[src/rtl/midi_router_pkg.sv]
// Shared definitions for the reset sequencer: state encodings, counter width
// and a saturating counter helper.
package midi_router_pkg;

    localparam int CNT_W = 8;
    localparam logic [CNT_W-1:0] CNT_MAX = {CNT_W{1'b1}};

    localparam logic [1:0] ST_HOLD_ENC     = 2'd0;
    localparam logic [1:0] ST_RELEASE_ENC  = 2'd1;
    localparam logic [1:0] ST_WAIT_RDY_ENC = 2'd2;
    localparam logic [1:0] ST_RUN_ENC      = 2'd3;

    typedef enum logic [1:0] {
        ST_HOLD     = ST_HOLD_ENC,
        ST_RELEASE  = ST_RELEASE_ENC,
        ST_WAIT_RDY = ST_WAIT_RDY_ENC,
        ST_RUN      = ST_RUN_ENC
    } seq_state_t;

    // The counter sticks at its maximum instead of wrapping back to zero.
    function automatic logic [CNT_W-1:0] satInc(input logic [CNT_W-1:0] value);
        return (value == CNT_MAX) ? value : value + CNT_W'(1);
    endfunction

endpackage

[src/rtl/prio_arbiter.sv]
// Lowest-index-first combinational arbiter: the grant is a one-hot copy of the
// lowest set request bit, or all zero when nothing is requested.
module prio_arbiter #(
    parameter int N = 2
) (
    input  logic [N-1:0] i_req,
    output logic [N-1:0] o_grant
);

    // Two's-complement trick isolates the lowest set bit of the request vector.
    assign o_grant = i_req & (~i_req + N'(1));

endmodule

[src/rtl/reset_sequencer.sv]
// Reset sequencer: holds all downstream domains in reset, then releases them
// one at a time in index order, waiting for each domain's ready before moving
// on. Soft-reset requests seen in RUN restart the whole sequence.
// Optional feature: define RESET_SEQUENCER_TIMEOUT_EN to give up on a silent
// domain after READY_TIMEOUT cycles, flag timeout_err and carry on.
module reset_sequencer
    import midi_router_pkg::*;
#(
    parameter int NUM_DOMAINS   = 4,
    parameter int NUM_REQ       = 2,
    parameter int HOLD_CYCLES   = 16,
    parameter int READY_TIMEOUT = 255
) (
    input  logic                   clk,
    input  logic                   reset,
    input  logic [NUM_REQ-1:0]     soft_req,
    input  logic [NUM_DOMAINS-1:0] domain_ready,
    output logic [NUM_DOMAINS-1:0] nreset_dom,
    output logic [NUM_REQ-1:0]     soft_ack,
    output logic                   busy,
    output logic                   timeout_err
);

    localparam int IDX_W = (NUM_DOMAINS > 1) ? $clog2(NUM_DOMAINS) : 1;
    localparam logic [IDX_W-1:0] LAST_IDX  = IDX_W'(NUM_DOMAINS - 1);
    localparam logic [CNT_W-1:0] HOLD_LAST = CNT_W'(HOLD_CYCLES - 1);

    if (HOLD_CYCLES < 1 || HOLD_CYCLES > 255) begin : g_badHoldCycles
        $error("reset_sequencer: HOLD_CYCLES must be within 1..255");
    end
    if (READY_TIMEOUT < 1 || READY_TIMEOUT > 255) begin : g_badReadyTimeout
        $error("reset_sequencer: READY_TIMEOUT must be within 1..255");
    end

    seq_state_t             r_state, w_nextState;
    logic [IDX_W-1:0]       r_idx, w_nextIdx;
    logic [CNT_W-1:0]       r_cnt, w_nextCnt;
    logic [NUM_DOMAINS-1:0] r_nreset, w_nextNreset;
    logic [NUM_REQ-1:0]     r_ack, w_nextAck;
    logic [NUM_REQ-1:0]     w_grant;
    logic                   w_advance;

`ifdef RESET_SEQUENCER_TIMEOUT_EN
    localparam logic [CNT_W-1:0] TIMEOUT_LAST = CNT_W'(READY_TIMEOUT - 1);
    logic r_terr, w_nextTerr;
`endif

    prio_arbiter #(
        .N(NUM_REQ)
    ) u_arbiter (
        .i_req  (soft_req),
        .o_grant(w_grant)
    );

    // State register; outputs are registered here too so they never glitch.
    always_ff @(posedge clk or posedge reset) begin
        if (reset) begin
            r_state  <= ST_HOLD;
            r_idx    <= '0;
            r_cnt    <= '0;
            r_nreset <= '0;
            r_ack    <= '0;
`ifdef RESET_SEQUENCER_TIMEOUT_EN
            r_terr   <= 1'b0;
`endif
        end else begin
            r_state  <= w_nextState;
            r_idx    <= w_nextIdx;
            r_cnt    <= w_nextCnt;
            r_nreset <= w_nextNreset;
            r_ack    <= w_nextAck;
`ifdef RESET_SEQUENCER_TIMEOUT_EN
            r_terr   <= w_nextTerr;
`endif
        end
    end

    // Next-state logic: hold countdown, per-domain release and ready wait, soft restart.
    always_comb begin
        w_nextState = r_state;
        w_nextIdx   = r_idx;
        w_nextCnt   = r_cnt;
        w_advance   = 1'b0;
`ifdef RESET_SEQUENCER_TIMEOUT_EN
        w_nextTerr  = r_terr;
`endif
        case (r_state)
            ST_HOLD: begin
                if (r_cnt == HOLD_LAST) begin
                    w_nextState = ST_RELEASE;
                    w_nextIdx   = '0;
                    w_nextCnt   = '0;
                end else begin
                    w_nextCnt = satInc(r_cnt);
                end
            end
            ST_RELEASE: begin
                w_nextState = ST_WAIT_RDY;
            end
            ST_WAIT_RDY: begin
                w_advance = domain_ready[r_idx];
`ifdef RESET_SEQUENCER_TIMEOUT_EN
                if (!domain_ready[r_idx]) begin
                    if (r_cnt == TIMEOUT_LAST) begin
                        w_advance  = 1'b1;
                        w_nextTerr = 1'b1;
                    end else begin
                        w_nextCnt = satInc(r_cnt);
                    end
                end
`endif
                if (w_advance) begin
                    w_nextCnt = '0;
                    if (r_idx == LAST_IDX) begin
                        w_nextState = ST_RUN;
                    end else begin
                        w_nextState = ST_RELEASE;
                        w_nextIdx   = r_idx + IDX_W'(1);
                    end
                end
            end
            ST_RUN: begin
                if (|soft_req) begin
                    w_nextState = ST_HOLD;
                    w_nextIdx   = '0;
                    w_nextCnt   = '0;
                end
            end
            default: begin
                w_nextState = ST_HOLD;
                w_nextIdx   = '0;
                w_nextCnt   = '0;
            end
        endcase
    end

    // Output logic: domain resets follow the state being entered, so a domain's
    // nreset rises on the same edge that moves the FSM into RELEASE for it.
    always_comb begin
        w_nextNreset = '0;
        w_nextAck    = '0;
        case (w_nextState)
            ST_RELEASE, ST_WAIT_RDY: begin
                for (int i = 0; i < NUM_DOMAINS; i++) begin
                    w_nextNreset[i] = (i <= int'(w_nextIdx));
                end
            end
            ST_RUN:  w_nextNreset = '1;
            default: w_nextNreset = '0;
        endcase
        if (r_state == ST_RUN) begin
            w_nextAck = w_grant;
        end
        busy = (r_state != ST_RUN);
    end

    assign nreset_dom = r_nreset;
    assign soft_ack   = r_ack;
`ifdef RESET_SEQUENCER_TIMEOUT_EN
    assign timeout_err = r_terr;
`else
    assign timeout_err = 1'b0;
`endif

endmodule
[config.mk]
export PLATFORM = ihp-sg13g2
export DESIGN_NAME = reset_sequencer
export DESIGN_NICKNAME = d
export VERILOG_FILES = /design/src/rtl/midi_router_pkg.sv /design/src/rtl/prio_arbiter.sv /design/src/rtl/reset_sequencer.sv
export SDC_FILE = /design/constraint.sdc
export NUM_CORES = 1
export LEC_CHECK = 0
export BUFFER_PORTS_ARGS = -buffer_cell sg13g2_buf_2
export CORE_ASPECT_RATIO = 0.7
export CORE_MARGIN = 20
export CORE_UTILIZATION = 30
export CTS_BUF_LIST = sg13g2_buf_4
export DETAILED_ROUTE_END_ITERATION = 6
export GPL_TIMING_DRIVEN = 0
export PLACE_DENSITY = 0.56
export SLEW_MARGIN = 20
export SYNTH_ARGS = -nofsm -noshare
export SYNTH_HDL_FRONTEND = slang
export SYNTH_HIERARCHICAL = 1
export SYNTH_SLANG_ARGS = --single-unit
[constraint.sdc]
create_clock -name clk -period 1.14 [get_ports clk]
set_clock_uncertainty 0.15 [all_clocks]
set_input_delay 0.057 -clock clk [delete_from_list [all_inputs] [get_ports clk]]
set_output_delay 0.057 -clock clk [all_outputs]
set_load 0.05 [all_outputs]
* After elaboration in Yosys (flattened, before gate mapping) *
Index checks and enable logic that the tools add are counted.

cells by class
  add/subtract/negate cells = 3
  $lt $le $gt $ge = 4
  equal/unequal tests = 13
  mux-type cells = 19
  bitwise operators = 2
  reductions and logical operators = 5

operators by type and width
  cell                 number
  $mux 8               4
  $pmux 8 s3           1
  $mux 2               9
  $eq 2x2->1 const B   5
  $add 8x1->8 const B  1
  $eq 8x4->1 const B   1
  $eq 8x8->1 const B   1
  $pmux 2 s4           1
  $pmux 4 s2           1
  $ne 2x2->1 const B   3
  $pmux 2 s3           1
  $add 2x1->2 const B  2
  $eq 2x1->1 const B   2
  $le 2x2->1 const A   2
  $reduce_and 4->1     1
  $reduce_or 2->1      2
  $lt 2x3->1 const B   1
  $ne 3x3->1 const B   1
  $reduce_bool 3->1    1
  $and 2x2->2          1
  $bmux 1 s2           1
  $le 1x2->1 const A   1
  $logic_not 2->1      1
  $not 2->2            1
  $mux 1               1

word-level totals
  flip-flop bits (word level) = 18
  logic and storage cells = 51

* Depth between registers and ports, before layout *
Gate-level depths: netlist of run 1.

  depth in word-level cells = 7
  mapped depth = 7
  gate-level depth less buffers = 6

* Cells and area by module *
The synthesis of run 1 kept the hierarchy.

modules (own cells, without submodules)
  module           times used  cells each  area an instance (um^2)  seq. area each (um^2)
  reset_sequencer  1           109         1758.1                   881.8
  prio_arbiter     1           2           20.0                     0.0

* Least setup slack after synthesis of run 1 *
OpenSTA, ideal clock, no wires.

  kind = reg-to-reg
  from = reg r_state[1]
  to = reg r_nreset[3] (netlist: nreset_dom[3])
  library setup time = 0.119 ns
  arrival time = 1.061 ns
  setup slack = -0.189 ns
  stages on the path, launching flop included = 8
  buffers on the path = 1
  path through = dfrbpq_1 and2_1 inv_1 or2_1 nand4_1 buf_2 a21o_1 a21o_1

on the way
  word-level cells in the longest chain between the ends = 5
  elaborated cells between the ends (all ways) = 15

ends and longest elaborated chain
  item                                      line                    RTL
  from (decl)                               reset_sequencer.sv:35   seq_state_t r_state, w_nextState;
  from (signal assigned)                    reset_sequencer.sv:67   r_state <= w_nextState;
  $eq 2x2->1, or another cell as far along  reset_sequencer.sv:87   case (r_state)
  $pmux 2 s4 *                              reset_sequencer.sv:87
  net w_nextState[0]                        reset_sequencer.sv:35
  $eq 2x1->1 or $eq 2x2->1 (tied branches)  reset_sequencer.sv:142  case (w_nextState)
  $reduce_or 2->1                           reset_sequencer.sv:142
  $pmux 4 s2 *                              reset_sequencer.sv:142
  net w_nextNreset[3]                       reset_sequencer.sv:38   logic [NUM_DOMAINS-1:0] r_nreset, w_nextNreset;
  to (signal assigned)                      reset_sequencer.sv:70   r_nreset <= w_nextNreset;
  to (decl)                                 reset_sequencer.sv:38

Mark *: on every way through the listed nets, which the timed path passes. The rest lies on a longest branch.
A chain may end at the register's enable or synchronous reset.

* Worst setup path after layout of run 1 *
  from = reg r_idx[1]
  to = reg r_nreset[3] (netlist: nreset_dom[3])

on the way
  word-level cells in the longest chain between the ends = 7
  elaborated cells between the ends (all ways) = 18

ends and longest elaborated chain
  item                                      line                    RTL
  from (decl)                               reset_sequencer.sv:36   logic [IDX_W-1:0] r_idx, w_nextIdx;
  from (signal assigned)                    reset_sequencer.sv:68   r_idx <= w_nextIdx;
  $bmux 1 s2 *                              reset_sequencer.sv:101  w_advance = domain_ready[r_idx];
  $mux 1 (not written as such) *            reset_sequencer.sv:101
  $mux 2 *                                  reset_sequencer.sv:112  if (w_advance) begin
  $pmux 2 s4 *                              reset_sequencer.sv:87
  net w_nextState[0]                        reset_sequencer.sv:35
  $eq 2x1->1 or $eq 2x2->1 (tied branches)  reset_sequencer.sv:142
  $reduce_or 2->1                           reset_sequencer.sv:142
  $pmux 4 s2 *                              reset_sequencer.sv:142
  net w_nextNreset[3]                       reset_sequencer.sv:38

Mark *: on every way through the listed nets, which the timed path passes. The rest lies on a longest branch. The select of a mux whose other input is x is not followed.

==> metrics.log, run 1 <==
[metrics] initial core utilization: 0.321
[metrics] worst slack at placement: -208 ps
[metrics] sequential area share after synthesis: 0.496
[metrics] Sequential Power Share: 0.467
[metrics] Via Count: 968
[metrics] DRC Markers: 0
[metrics] worst max-slew margin expressed relative to the limit: 0.900
[metrics] RD Place Congestion: between 0.5 and 0.6
[metrics] data arrival time of the critical path: around 1200 ps
[metrics] total instance count after detailed placement: between 100 and 150
[metrics] result of the run: finished with violations
[metrics] Psw: between 0.9 and 1 mW
[metrics] unrepaired setup endpoints after global routing: yes
[metrics] largest driver fanout on the critical path: 5
[metrics] Post-Syn Instances: roughly 110
[metrics] largest stage delay on the critical path: 210 ps
[metrics] post-synthesis instance area: approximately 1800 µm²
[metrics] Bufs on Longest Clock Path: 2
[metrics] clock buffer count from CTS: 5
[metrics] transition time at the pin with the least slew margin: 250 ps
[metrics] antenna-violating nets left: 0
[metrics] total routing usage reported by global routing: 0.0416
[metrics] number of nets in the layout: 173
[metrics] Crit Path Class: reg2reg
[metrics] wire per inst: ~24 µm
[metrics] maximum level of the CTS H-tree: 2
[metrics] total core area: roughly 5500 µm²
[metrics] wirelength, routed: a little under 4 mm
[metrics] number of warnings printed during yosys synthesis: 4
[metrics] FF+latch count, synth: 18
[metrics] Die W: between 100 and 150 µm
[metrics] Power Density: roughly 1200 nW/µm²
[metrics] Setup Total Neg Slack: -848 ps
[metrics] number of failing hold endpoints at the final stage: 0
[metrics] LEAKAGE: 212 nW
[metrics] TritonCTS clock tree: done
[metrics] Metal2 WL: ~1.8 mm
[metrics] number of DRC markers in iteration 0: 79
[metrics] number of setup violations in the final report: 13
[metrics] share of final-layout standard cells stronger than drive strength 1: 0.279
[metrics] inserted tap cell count: 0
[metrics] critical path endpoint category: flip-flop
[metrics] total Metal4 wirelength after detailed routing: 112 µm
[metrics] Worst-Skew Late Latency: around 190 ps
[metrics] average cell area after synthesis: 16.0 µm²
[metrics] via/cell ratio: around 5.9
[metrics] count of pins on the block boundary: 16
[metrics] worst path bufs/invs: 2
[metrics] number of antenna repair diodes: 0
[metrics] clk root buf: sg13g2_buf_4
[metrics] area of the die: 13800 µm²
[metrics] worst-case setup margin in the final layout: -139 ps
[metrics] area of all sequential standard cells: about 890 µm²
[metrics] Critical Path Slowest Stage Cell: sg13g2_dfrbpq_2
[metrics] data required time at the worst endpoint: 1060 ps
[metrics] part of the power in the clock network: 0.109
[metrics] Worst VDD drop: between 0.006 and 0.007 V
[metrics] maxcap violations: 0
[metrics] HPWL reported at the end of detailed placement: ~2.6 mm
[metrics] post-CTS clock slew at the launch and capture registers of the worst setup and hold paths: roughly 40 ps
[metrics] Max Slew Vio Count: 0
[metrics] CP top delay family: flip-flops
[metrics] wire length of the first global-routing pass: about 6.1 mm
[metrics] DR top layer: Metal4
[metrics] Net Count, Synth: ~120
[metrics] cells along the critical path: mux2_1 > nand3_1 > nand4_1 > buf_2 > buf_1 > a21o_1 > a21o_1
[metrics] number of placement rows: 16
[metrics] switching part of the total: 0.328
[metrics] Filler cells: 357
[metrics] Metal3 layer wire length in the routed design: about 2.0 mm
[metrics] non-filler cells in the finished layout: about 170
[metrics] violated checks: negative setup slack
[metrics] most numerous cell on the critical path: sg13g2_a21o_1
[metrics] combinational power share: 0.424
[metrics] maximum clock rate: around 800 MHz
[metrics] post-layout min period: between 1000 and 1500 ps
[metrics] total iterations of the first detailed-routing run: 4
[metrics] final period utilization: 1.12
[metrics] number of distinct library cells after synthesis: 27
[metrics] # port buffers: 14
[metrics] cell-internal power: about 1.9 mW
[metrics] growth of design area from synthesis to finish: 30.5%
[metrics] Worst setup SP type: flip-flop
[metrics] area of the multi-input gates: 842 µm²
[metrics] floorplan die height: about 100 µm
[metrics] number of global-route vias before repair: a little over 1000
[metrics] number of max-fanout violations in the final report: 0
[metrics] HP Class: in2async
[metrics] gr ovfl total: 0
[metrics] maximum number of pins on one net before global-route repair: 9
[metrics] clock net sink count: 18
[metrics] number of antenna violations at the first check in global routing: 0
synthesized netlist by cell type (all sizes together):
master | count | area (µm²)
a21o | 7 | 88.9
a21oi | 1 | 9.07
a221oi | 1 | 14.5
a22oi | 2 | 21.7
and2 | 6 | 54.4
and3 | 2 | 25.4
and4 | 1 | 14.5
buf | 4 | 38.1
dfrbpq | 18 | 882
inv | 7 | 38.1
mux2 | 3 | 54.4
nand2 | 9 | 65.3
nand2b | 2 | 18.1
nand3 | 11 | 99.8
nand4 | 3 | 32.7
nor2 | 3 | 25.4
nor2b | 5 | 52.6
nor3 | 8 | 79.8
nor4 | 1 | 10.9
o21ai | 12 | 109
or2 | 4 | 36.3
tielo | 1 | 7.26
worst reg2reg max path: cells and delay by family, from the launching register on:
family / cells / stage delay [ps]
AOI/OAI and AO/OA: 2 / 200
buffers and inverters: 2 / 200
DFF: 1 / 210
muxes: 1 / 200
and+or+nand+nor: 2 / 210
final cells by class:
class | count | area share
sequential | 18 | 0.385
tie | 1 | 0.00313
buffer | 4 | 0.0203
clock inverter | 2 | 0.00469
multi-input combinational | 81 | 0.363
clock buffer | 5 | 0.0313
inverter | 7 | 0.0195
timing repair buffer | 47 | 0.173
layer usage:
layer,global-route usage,vias up
Metal5,0,-
Metal4,0,0
Metal3,0.0755,25
Metal2,0.0928,433
Metal1,-,510
kinds of logic after synthesis:
group / share of synthesized area
flops: 0.496
mux: 0.0306
simple gates: 0.290
buf+inv: 0.0429
compound gates: 0.137
other cells: 0.00408
cells in the final DEF (no fill, tap or decap), drive strengths merged:
master       instances
buf                 54
dfrbpq              18
o21ai               12
nand3               11
nand2                9
inv                  9
nor3                 8
a21o                 7
and2                 6
nor2b                5
or2                  4
nand4                3
mux2                 3
nor2                 3
nand2b               2
and3                 2
a22oi                2
dlygate4sd3          2
a21oi                1
and4                 1
a221oi               1
nor4                 1
tielo                1
registers in the layout, indices dropped and copies added, names as in the netlist:
signal	flops
nreset_dom	4
soft_ack	2
r_cnt	8
r_state	2
r_idx	2
power by group through the flow:
stage	combinational, mW	sequential [mW]	clock (mW)
2_1_floorplan	0.596	1.43	0
3_3_place_gp	0.903	1.35	0
3_5_place_dp	0.911	1.35	0
4_1_cts	1.11	1.31	0.325
5_1_grt	1.33	1.34	0.350
6_report	1.20	1.32	0.309
worst paths after layout:
path	startpoint	end	slack, ps	depth (start not counted)
min in group clk	soft_req[1]	r_idx[1]$_DFF_PP0_	200	5
worst min register to register	r_cnt[4]$_DFFE_PP0P_	r_cnt[4]$_DFFE_PP0P_	210	2
worst min-delay path	reset	r_state[0]$_DFF_PP0_	10	2
worst max register to register	r_idx[1]$_DFF_PP0_	nreset_dom[3]$_DFF_PP0_	-140	7
worst max-delay path	r_idx[1]$_DFF_PP0_	nreset_dom[3]$_DFF_PP0_	-140	7
max in group asynchronous	reset	r_idx[0]$_DFF_PP0_	240	4
through the flow:
step | utilization | power [mW] | hold WS, ps | instance area, µm²
after floorplan | - | 2.02 | 14.6 | 1800
after global placement | 0.347 | 2.25 | 96.9 | 1930
after detailed placement | 0.350 | 2.27 | 96.7 | 1940
after CTS | 0.405 | 2.75 | 18.3 | 2240
after global routing | 0.419 | 3.02 | 25.2 | 2320
final | 0.419 | 2.83 | 13.7 | 2320
repair_timing:
item	in CTS	in global routing
hold buffers	2	0
endpoints found under the hold margin	2	0
resized for setup	7	7
setup buffers	21	8
pin swaps	13	11
setup endpoints to repair	12	14
Note: power is estimated with default switching activity, not from simulation.
==> run 2, diff against run 1 <==
--- a/config.mk
+++ b/config.mk
@@ -12,7 +12,7 @@
 export CTS_BUF_LIST = sg13g2_buf_4
 export DETAILED_ROUTE_END_ITERATION = 6
 export GPL_TIMING_DRIVEN = 0
-export PLACE_DENSITY = 0.56
+export PLACE_DENSITY = 0.55
 export SLEW_MARGIN = 20
 export SYNTH_ARGS = -nofsm -noshare
 export SYNTH_HDL_FRONTEND = slang
==> constraint.sdc (replaced) <==
create_clock -name clk -period 1.2 [get_ports clk]
set_clock_uncertainty 0.15 [all_clocks]
set_input_delay 0.06 -clock clk [delete_from_list [all_inputs] [get_ports clk]]
set_output_delay 0.06 -clock clk [all_outputs]
set_load 0.05 [all_outputs]
==> metrics.log, run 2 (synthesized netlist as in run 1, its figures left out) <==
[metrics] antenna-violating nets left: 0
[metrics] Worst-Skew Late Latency: about 190 ps
[metrics] total Metal4 wirelength after detailed routing: 109 µm
[metrics] post-layout min period: around 1300 ps
[metrics] Post-Route Utilization: 0.414
[metrics] RD Place Congestion: 0.499
[metrics] total routing usage reported by global routing: 0.0399
[metrics] HP Class: in2reg
[metrics] non-filler cells in the finished layout: roughly 160
[metrics] via/cell ratio: approximately 6.1
[metrics] HPWL reported at the end of detailed placement: around 2.5 mm
[metrics] wire per inst: about 24 µm
[metrics] number of failing hold endpoints at the final stage: 0
[metrics] number of placement rows: 16
[metrics] total instance count after detailed placement: 127
[metrics] Worst Hold Path Cells: 5
[metrics] hold slack: between 150 and 200 ps
[metrics] maximum clock rate: roughly 800 MHz
[metrics] cells along the critical path: and4_1 > nand4_1 > buf_2 > and3_1 > buf_8 > buf_1 > nor2_2 > o21ai_1
[metrics] Reg2Reg Capture Point: nreset_dom[2]$_DFF_PP0_
[metrics] Metal3 layer wire length in the routed design: ~1.9 mm
[metrics] total iterations of the first detailed-routing run: 4
[metrics] internal reg-to-reg setup slack: -60 ps
[metrics] count of pins on the block boundary: 16
[metrics] transition time at the pin with the least slew margin: about 230 ps
[metrics] number of nets in the layout: ~170
[metrics] clock buffer count from CTS: 5
[metrics] maxcap violations: 0
[metrics] clock net sink count: 18
[metrics] share of final-layout standard cells stronger than drive strength 1: 0.273
[metrics] number of max-fanout violations in the final report: 0
[metrics] number of antenna repair diodes: 0
[metrics] final period utilization: 1.05
[metrics] register with the most flip-flops: r_cnt
[metrics] maximum number of pins on one net before global-route repair: 9
[metrics] Power Density: about 1200 nW/µm²
[metrics] Via Count: 975
[metrics] result of the run: finished with violations
[metrics] gr ovfl total: 0
[metrics] data required time at the worst endpoint: ~1100 ps
[metrics] initial core utilization: 0.321
[metrics] largest stage delay on the critical path: about 200 ps
[metrics] data arrival time of the critical path: 1170 ps
[metrics] number of setup violations in the final report: 4
[metrics] Die W: roughly 130 µm
[metrics] number of antenna violations at the first check in global routing: 0
[metrics] Worst setup SP type: flip-flop
[metrics] TritonCTS clock tree: done
[metrics] worst max-slew margin expressed relative to the limit: 0.906
[metrics] Max Slew Vio Count: 0
[metrics] leading cell types in the layout, fill and taps excluded: sg13g2_buf_1, sg13g2_buf_2, sg13g2_o21ai_1
[metrics] Hold EP: r_idx[1]$_DFF_PP0_
[metrics] Worst VDD drop: approximately 0.007 V
[metrics] wire length of the first global-routing pass: between 5 and 6 mm
[metrics] post-CTS clock slew at the launch and capture registers of the worst setup and hold paths: 40 ps
[metrics] inserted tap cell count: 0
[metrics] clk root buf: sg13g2_buf_4
[metrics] total core area: 5540 µm²
[metrics] violated checks: negative setup slack
[metrics] growth of design area from synthesis to finish: 29.1%
[metrics] maximum level of the CTS H-tree: 2
[metrics] # port buffers: 14
[metrics] worst reg-to-reg path cell count: 8
[metrics] Bufs on Longest Clock Path: 2
[metrics] max FFs per register: 8
[metrics] Crit Path Class: reg2reg
[metrics] Critical Path Slowest Stage Cell: sg13g2_dfrbpq_2
[metrics] wirelength, routed: slightly below 4 mm
[metrics] floorplan die height: 104 µm
[metrics] DRC Markers: 0
[metrics] start of the worst register-to-register path: r_cnt[3]$_DFFE_PP0P_
[metrics] number of DRC markers in iteration 0: 60
[metrics] critical hold path startpoint: soft_req[1]
[metrics] Filler cells: 359
[metrics] number of global-route vias before repair: between 900 and 1000
[metrics] LEAKAGE: about 210 nW
[metrics] largest driver fanout on the critical path: 7
[metrics] worst-case setup margin in the final layout: -59.1 ps
[metrics] Metal2 WL: ~1.9 mm
[metrics] most common library cell in the layout ignoring fill and taps: sg13g2_buf_1
[metrics] area of the die: about 14000 µm²
[metrics] critical path endpoint category: flip-flop
[metrics] unrepaired setup endpoints after global routing: yes
==> run 2: cell count changes in the layout (fill, tap and decap cells not counted), sizes merged <==
cell	before	now
dlygate4sd3	2	3
buf	54	49
==> run 2: worst max-delay path: cells and delay by family, from the launching register on <==
family,cells,cell delay (ps)
flops,1,200
compound gates,1,60
simple gates,4,440
buf+inv,3,280
==> run 2: power by group <==
part / internal [mW] / switching, mW
Sequential: 1.15 / 0.112
Combinational: 0.489 / 0.623
Clock: 0.158 / 0.142
Total: 1.79 / 0.877
==> run 2: worst max-delay path by stage <==
| stage | slack [ps] | from | end | cells past startpoint |
|---|---|---|---|---|
| after global placement | -140 | r_idx[1]$_DFF_PP0_ | r_cnt[3]$_DFFE_PP0P_ | 5 |
| after floorplan | 7 | r_state[1]$_DFF_PP0_ | nreset_dom[3]$_DFF_PP0_ | 7 |
| after CTS | -40 | r_cnt[0]$_DFFE_PP0P_ | nreset_dom[3]$_DFF_PP0_ | 7 |
| after global routing | -150 | r_state[0]$_DFF_PP0_ | nreset_dom[2]$_DFF_PP0_ | 8 |
| final | -60 | r_cnt[3]$_DFFE_PP0P_ | nreset_dom[2]$_DFF_PP0_ | 8 |
| after detailed placement | -160 | r_idx[1]$_DFF_PP0_ | r_cnt[3]$_DFFE_PP0P_ | 5 |
==> run 2: repair_timing <==
action	in CTS	in global routing
setup buffers	16	8
hold buffers	3	0
hold endpoints to repair	5	0
resized for setup	9	7
pin swaps	9	16
setup endpoints to repair	12	13
==> run 2: area by class of cell <==
type	count	area, µm²	share of cell area
clock buffers	5	72.6	0.0316
plain buffers	4	47.2	0.0206
tie cells	1	7.26	0.00316
inverters	7	43.5	0.0190
clock inverters	2	10.9	0.00474
multi-input cells	81	842	0.367
repair buffers	43	377	0.164
flip-flops and latches	18	894	0.390
==> run 2: per-layer routing <==
| metal | vias up | global-route usage | part of all wire |
|---|---|---|---|
| Metal2 | 443 | 0.0924 | 0.48 |
| Metal5 | - | 0 | 0 |
| Metal4 | 0 | 0 | 0.028 |
| Metal1 | 500 | - | - |
| Metal3 | 32 | 0.0698 | 0.49 |
==> run 2: per-stage QoR <==
step | TNS (ps) | total power [mW] | worst slack, ps | cell area (µm²)
after floorplan | 0 | 1.91 | 7.48 | 1780
after global placement | -950 | 2.12 | -136 | 1910
after detailed placement | -1160 | 2.14 | -155 | 1930
after CTS | -112 | 2.59 | -42.8 | 2210
after global routing | -900 | 2.83 | -154 | 2300
final | -163 | 2.67 | -59.1 | 2300
==> run 3, diff against run 2 <==
==> constraint.sdc (replaced) <==
create_clock -name clk -period 1.2 [get_ports clk]
set_clock_uncertainty 0.15 [all_clocks]
set_input_delay 0.12 -clock clk [delete_from_list [all_inputs] [get_ports clk]]
set_output_delay 0.12 -clock clk [all_outputs]
set_load 0.05 [all_outputs]
==> metrics.log, run 3 (synthesized netlist as in run 1, its figures left out) <==
[metrics] result of the run: finished with violations
[metrics] violated checks: negative setup slack
[metrics] maximum clock rate: ~790 MHz
[metrics] total routing usage reported by global routing: 0.0396
[metrics] Worst VDD drop: ~0.0070 V
[metrics] register with the most flip-flops: r_cnt
[metrics] number of max-fanout violations in the final report: 0
[metrics] number of antenna violations at the first check in global routing: 0
[metrics] area of all sequential standard cells: ~890 µm²
[metrics] via/cell ratio: around 6
[metrics] leading cell types in the layout, fill and taps excluded: sg13g2_buf_1, sg13g2_buf_2, sg13g2_o21ai_1
[metrics] data required time at the worst endpoint: ~1100 ps
[metrics] total iterations of the first detailed-routing run: 4
[metrics] clock buffer count from CTS: 5
[metrics] largest stage delay on the critical path: around 230 ps
[metrics] post-layout min period: 1260 ps
[metrics] total Metal4 wirelength after detailed routing: 96 µm
[metrics] Post-Route Utilization: 0.408
[metrics] Die W: roughly 130 µm
[metrics] number of antenna repair diodes: 0
[metrics] initial core utilization: 0.321
[metrics] post-layout instance area: about 2300 µm²
[metrics] area of the die: roughly 14000 µm²
[metrics] floorplan die height: 104 µm
[metrics] number of nets in the layout: ~170
[metrics] inserted tap cell count: 0
[metrics] HP Class: in2reg
[metrics] Worst setup SP type: flip-flop
[metrics] clock net sink count: 18
[metrics] most numerous cell on the critical path: sg13g2_nor2_2
[metrics] gr ovfl total: 0
[metrics] total core area: approximately 5500 µm²
[metrics] post-CTS clock slew at the launch and capture registers of the worst setup and hold paths: roughly 40 ps
[metrics] number of setup violations in the final report: 4
[metrics] Via Count: between 900 and 1000
[metrics] data arrival time of the critical path: ~1200 ps
[metrics] growth of design area from synthesis to finish: 27.2%
[metrics] worst-case setup margin in the final layout: -60.9 ps
[metrics] transition time at the pin with the least slew margin: 236 ps
[metrics] worst path bufs/invs: 3
[metrics] maximum number of pins on one net before global-route repair: 9
[metrics] Critical Path Slowest Stage Cell: sg13g2_dfrbpq_1
[metrics] Setup Total Neg Slack: -171 ps
[metrics] antenna-violating nets left: 0
[metrics] number of global-route vias before repair: approximately 960
[metrics] Filler cells: 360
[metrics] overall power of the completed layout: 2.67 mW
[metrics] maximum level of the CTS H-tree: 2
[metrics] LEAKAGE: about 210 nW
[metrics] most common library cell in the layout ignoring fill and taps: sg13g2_buf_1
[metrics] RD Place Congestion: 0.499
[metrics] Bufs on Longest Clock Path: 2
[metrics] area of the multi-input gates: ~840 µm²
[metrics] cells along the critical path: nor2_2 > nand4_1 > buf_2 > and3_1 > buf_8 > buf_1 > nor2_2 > o21ai_1
[metrics] number of DRC markers in iteration 0: 71
[metrics] maxcap violations: 0
[metrics] number of placement rows: 16
[metrics] critical path endpoint category: flip-flop
[metrics] count of pins on the block boundary: 16
[metrics] wirelength, routed: 3.82 mm
[metrics] # port buffers: 14
[metrics] wire length of the first global-routing pass: 5.84 mm
[metrics] clk root buf: sg13g2_buf_4
[metrics] worst max-slew margin expressed relative to the limit: 0.906
[metrics] Metal2 WL: 1.85 mm
[metrics] TritonCTS clock tree: done
[metrics] max FFs per register: 8
[metrics] DRC Markers: 0
[metrics] HPWL reported at the end of detailed placement: about 2.5 mm
[metrics] unrepaired setup endpoints after global routing: yes
[metrics] Metal3 layer wire length in the routed design: 1.88 mm
[metrics] share of final-layout standard cells stronger than drive strength 1: 0.277
[metrics] Crit Path Class: reg2reg
[metrics] Worst-Skew Late Latency: ~190 ps
[metrics] Power Density: 1180 nW/µm²
[metrics] Max Slew Vio Count: 0
[metrics] number of failing hold endpoints at the final stage: 0
[metrics] CP top delay family: simple AND/OR/NAND/NOR gates
[metrics] largest driver fanout on the critical path: 7
[metrics] wire per inst: 24.0 µm
[metrics] final period utilization: 1.05
[metrics] post-detailed-placement cell area: between 1500 and 2000 µm²
==> run 3: cell types whose count changed in the layout (fill, tap and decap cells not counted) <==
| cell | delta |
|---|---|
| sg13g2_dlygate4sd3_1 | -2 |
==> run 3: path summary, 6_finish.rpt <==
path	start	cells after the start	slack, ps	endpoint
setup / recovery	r_state[0]$_DFF_PP0_	8	-60	nreset_dom[2]$_DFF_PP0_
hold / removal	soft_req[1]	3	20	soft_ack[1]$_DFF_PP0_
setup reg to reg	r_state[0]$_DFF_PP0_	8	-60	nreset_dom[2]$_DFF_PP0_
hold reg to reg	r_cnt[4]$_DFFE_PP0P_	2	210	r_cnt[4]$_DFFE_PP0P_
max in group asynchronous	reset	4	280	r_cnt[3]$_DFFE_PP0P_
min in group asynchronous	reset	2	40	soft_ack[1]$_DFF_PP0_
==> run 3: area by class of cell <==
cell class / count / area share
buffer: 4 / 0.0209
clock buffer: 5 / 0.0321
clock inverter: 2 / 0.00481
inverter: 7 / 0.0192
multi-input combinational: 81 / 0.372
sequential: 18 / 0.395
tie: 1 / 0.00321
timing repair buffer: 41 / 0.152
==> run 3: metal layers <==
metal | vias up | part of all wire | track usage
Metal5 | - | 0 | 0
Metal4 | 0 | 0.025 | 0
Metal2 | 437 | 0.48 | 0.0917
Metal1 | 496 | - | -
Metal3 | 26 | 0.49 | 0.0696
==> run 3: where the power goes <==
| group | internal [mW] | switching [mW] |
|---|---|---|
| Sequential | 1.15 | 0.113 |
| Clock | 0.158 | 0.144 |
| Combinational | 0.485 | 0.621 |
==> run 3: stage by stage <==
stage / hold WS [ps] / instances / worst slack [ps]
after floorplan: 77.6 / 111 / 7.48
after global placement: 156 / 125 / -136
after detailed placement: 172 / 127 / -155
after CTS: 12.6 / 151 / -42.8
after global routing: 8.57 / 159 / -154
final: 17.0 / 159 / -60.9
==> run 3: worst register-to-register path: stages (launching register included) <==
cell	delay [ps]
sg13g2_dfrbpq_1	230
sg13g2_nor2_2	120
sg13g2_nand4_1	140
sg13g2_buf_2	120
sg13g2_and3_1	100
sg13g2_buf_8	80
sg13g2_buf_1	80
sg13g2_nor2_2	60
sg13g2_o21ai_1	60
==> run 3: repair_timing <==
item / 4_1_cts / 5_1_grt
endpoints found under the setup margin: 12 / 13
pin swaps: 9 / 16
setup buffers: 16 / 8
endpoints found under the hold margin: 2 / 0
cloned: 0 / 0
gates resized for setup: 9 / 7
hold buffers: 1 / 0
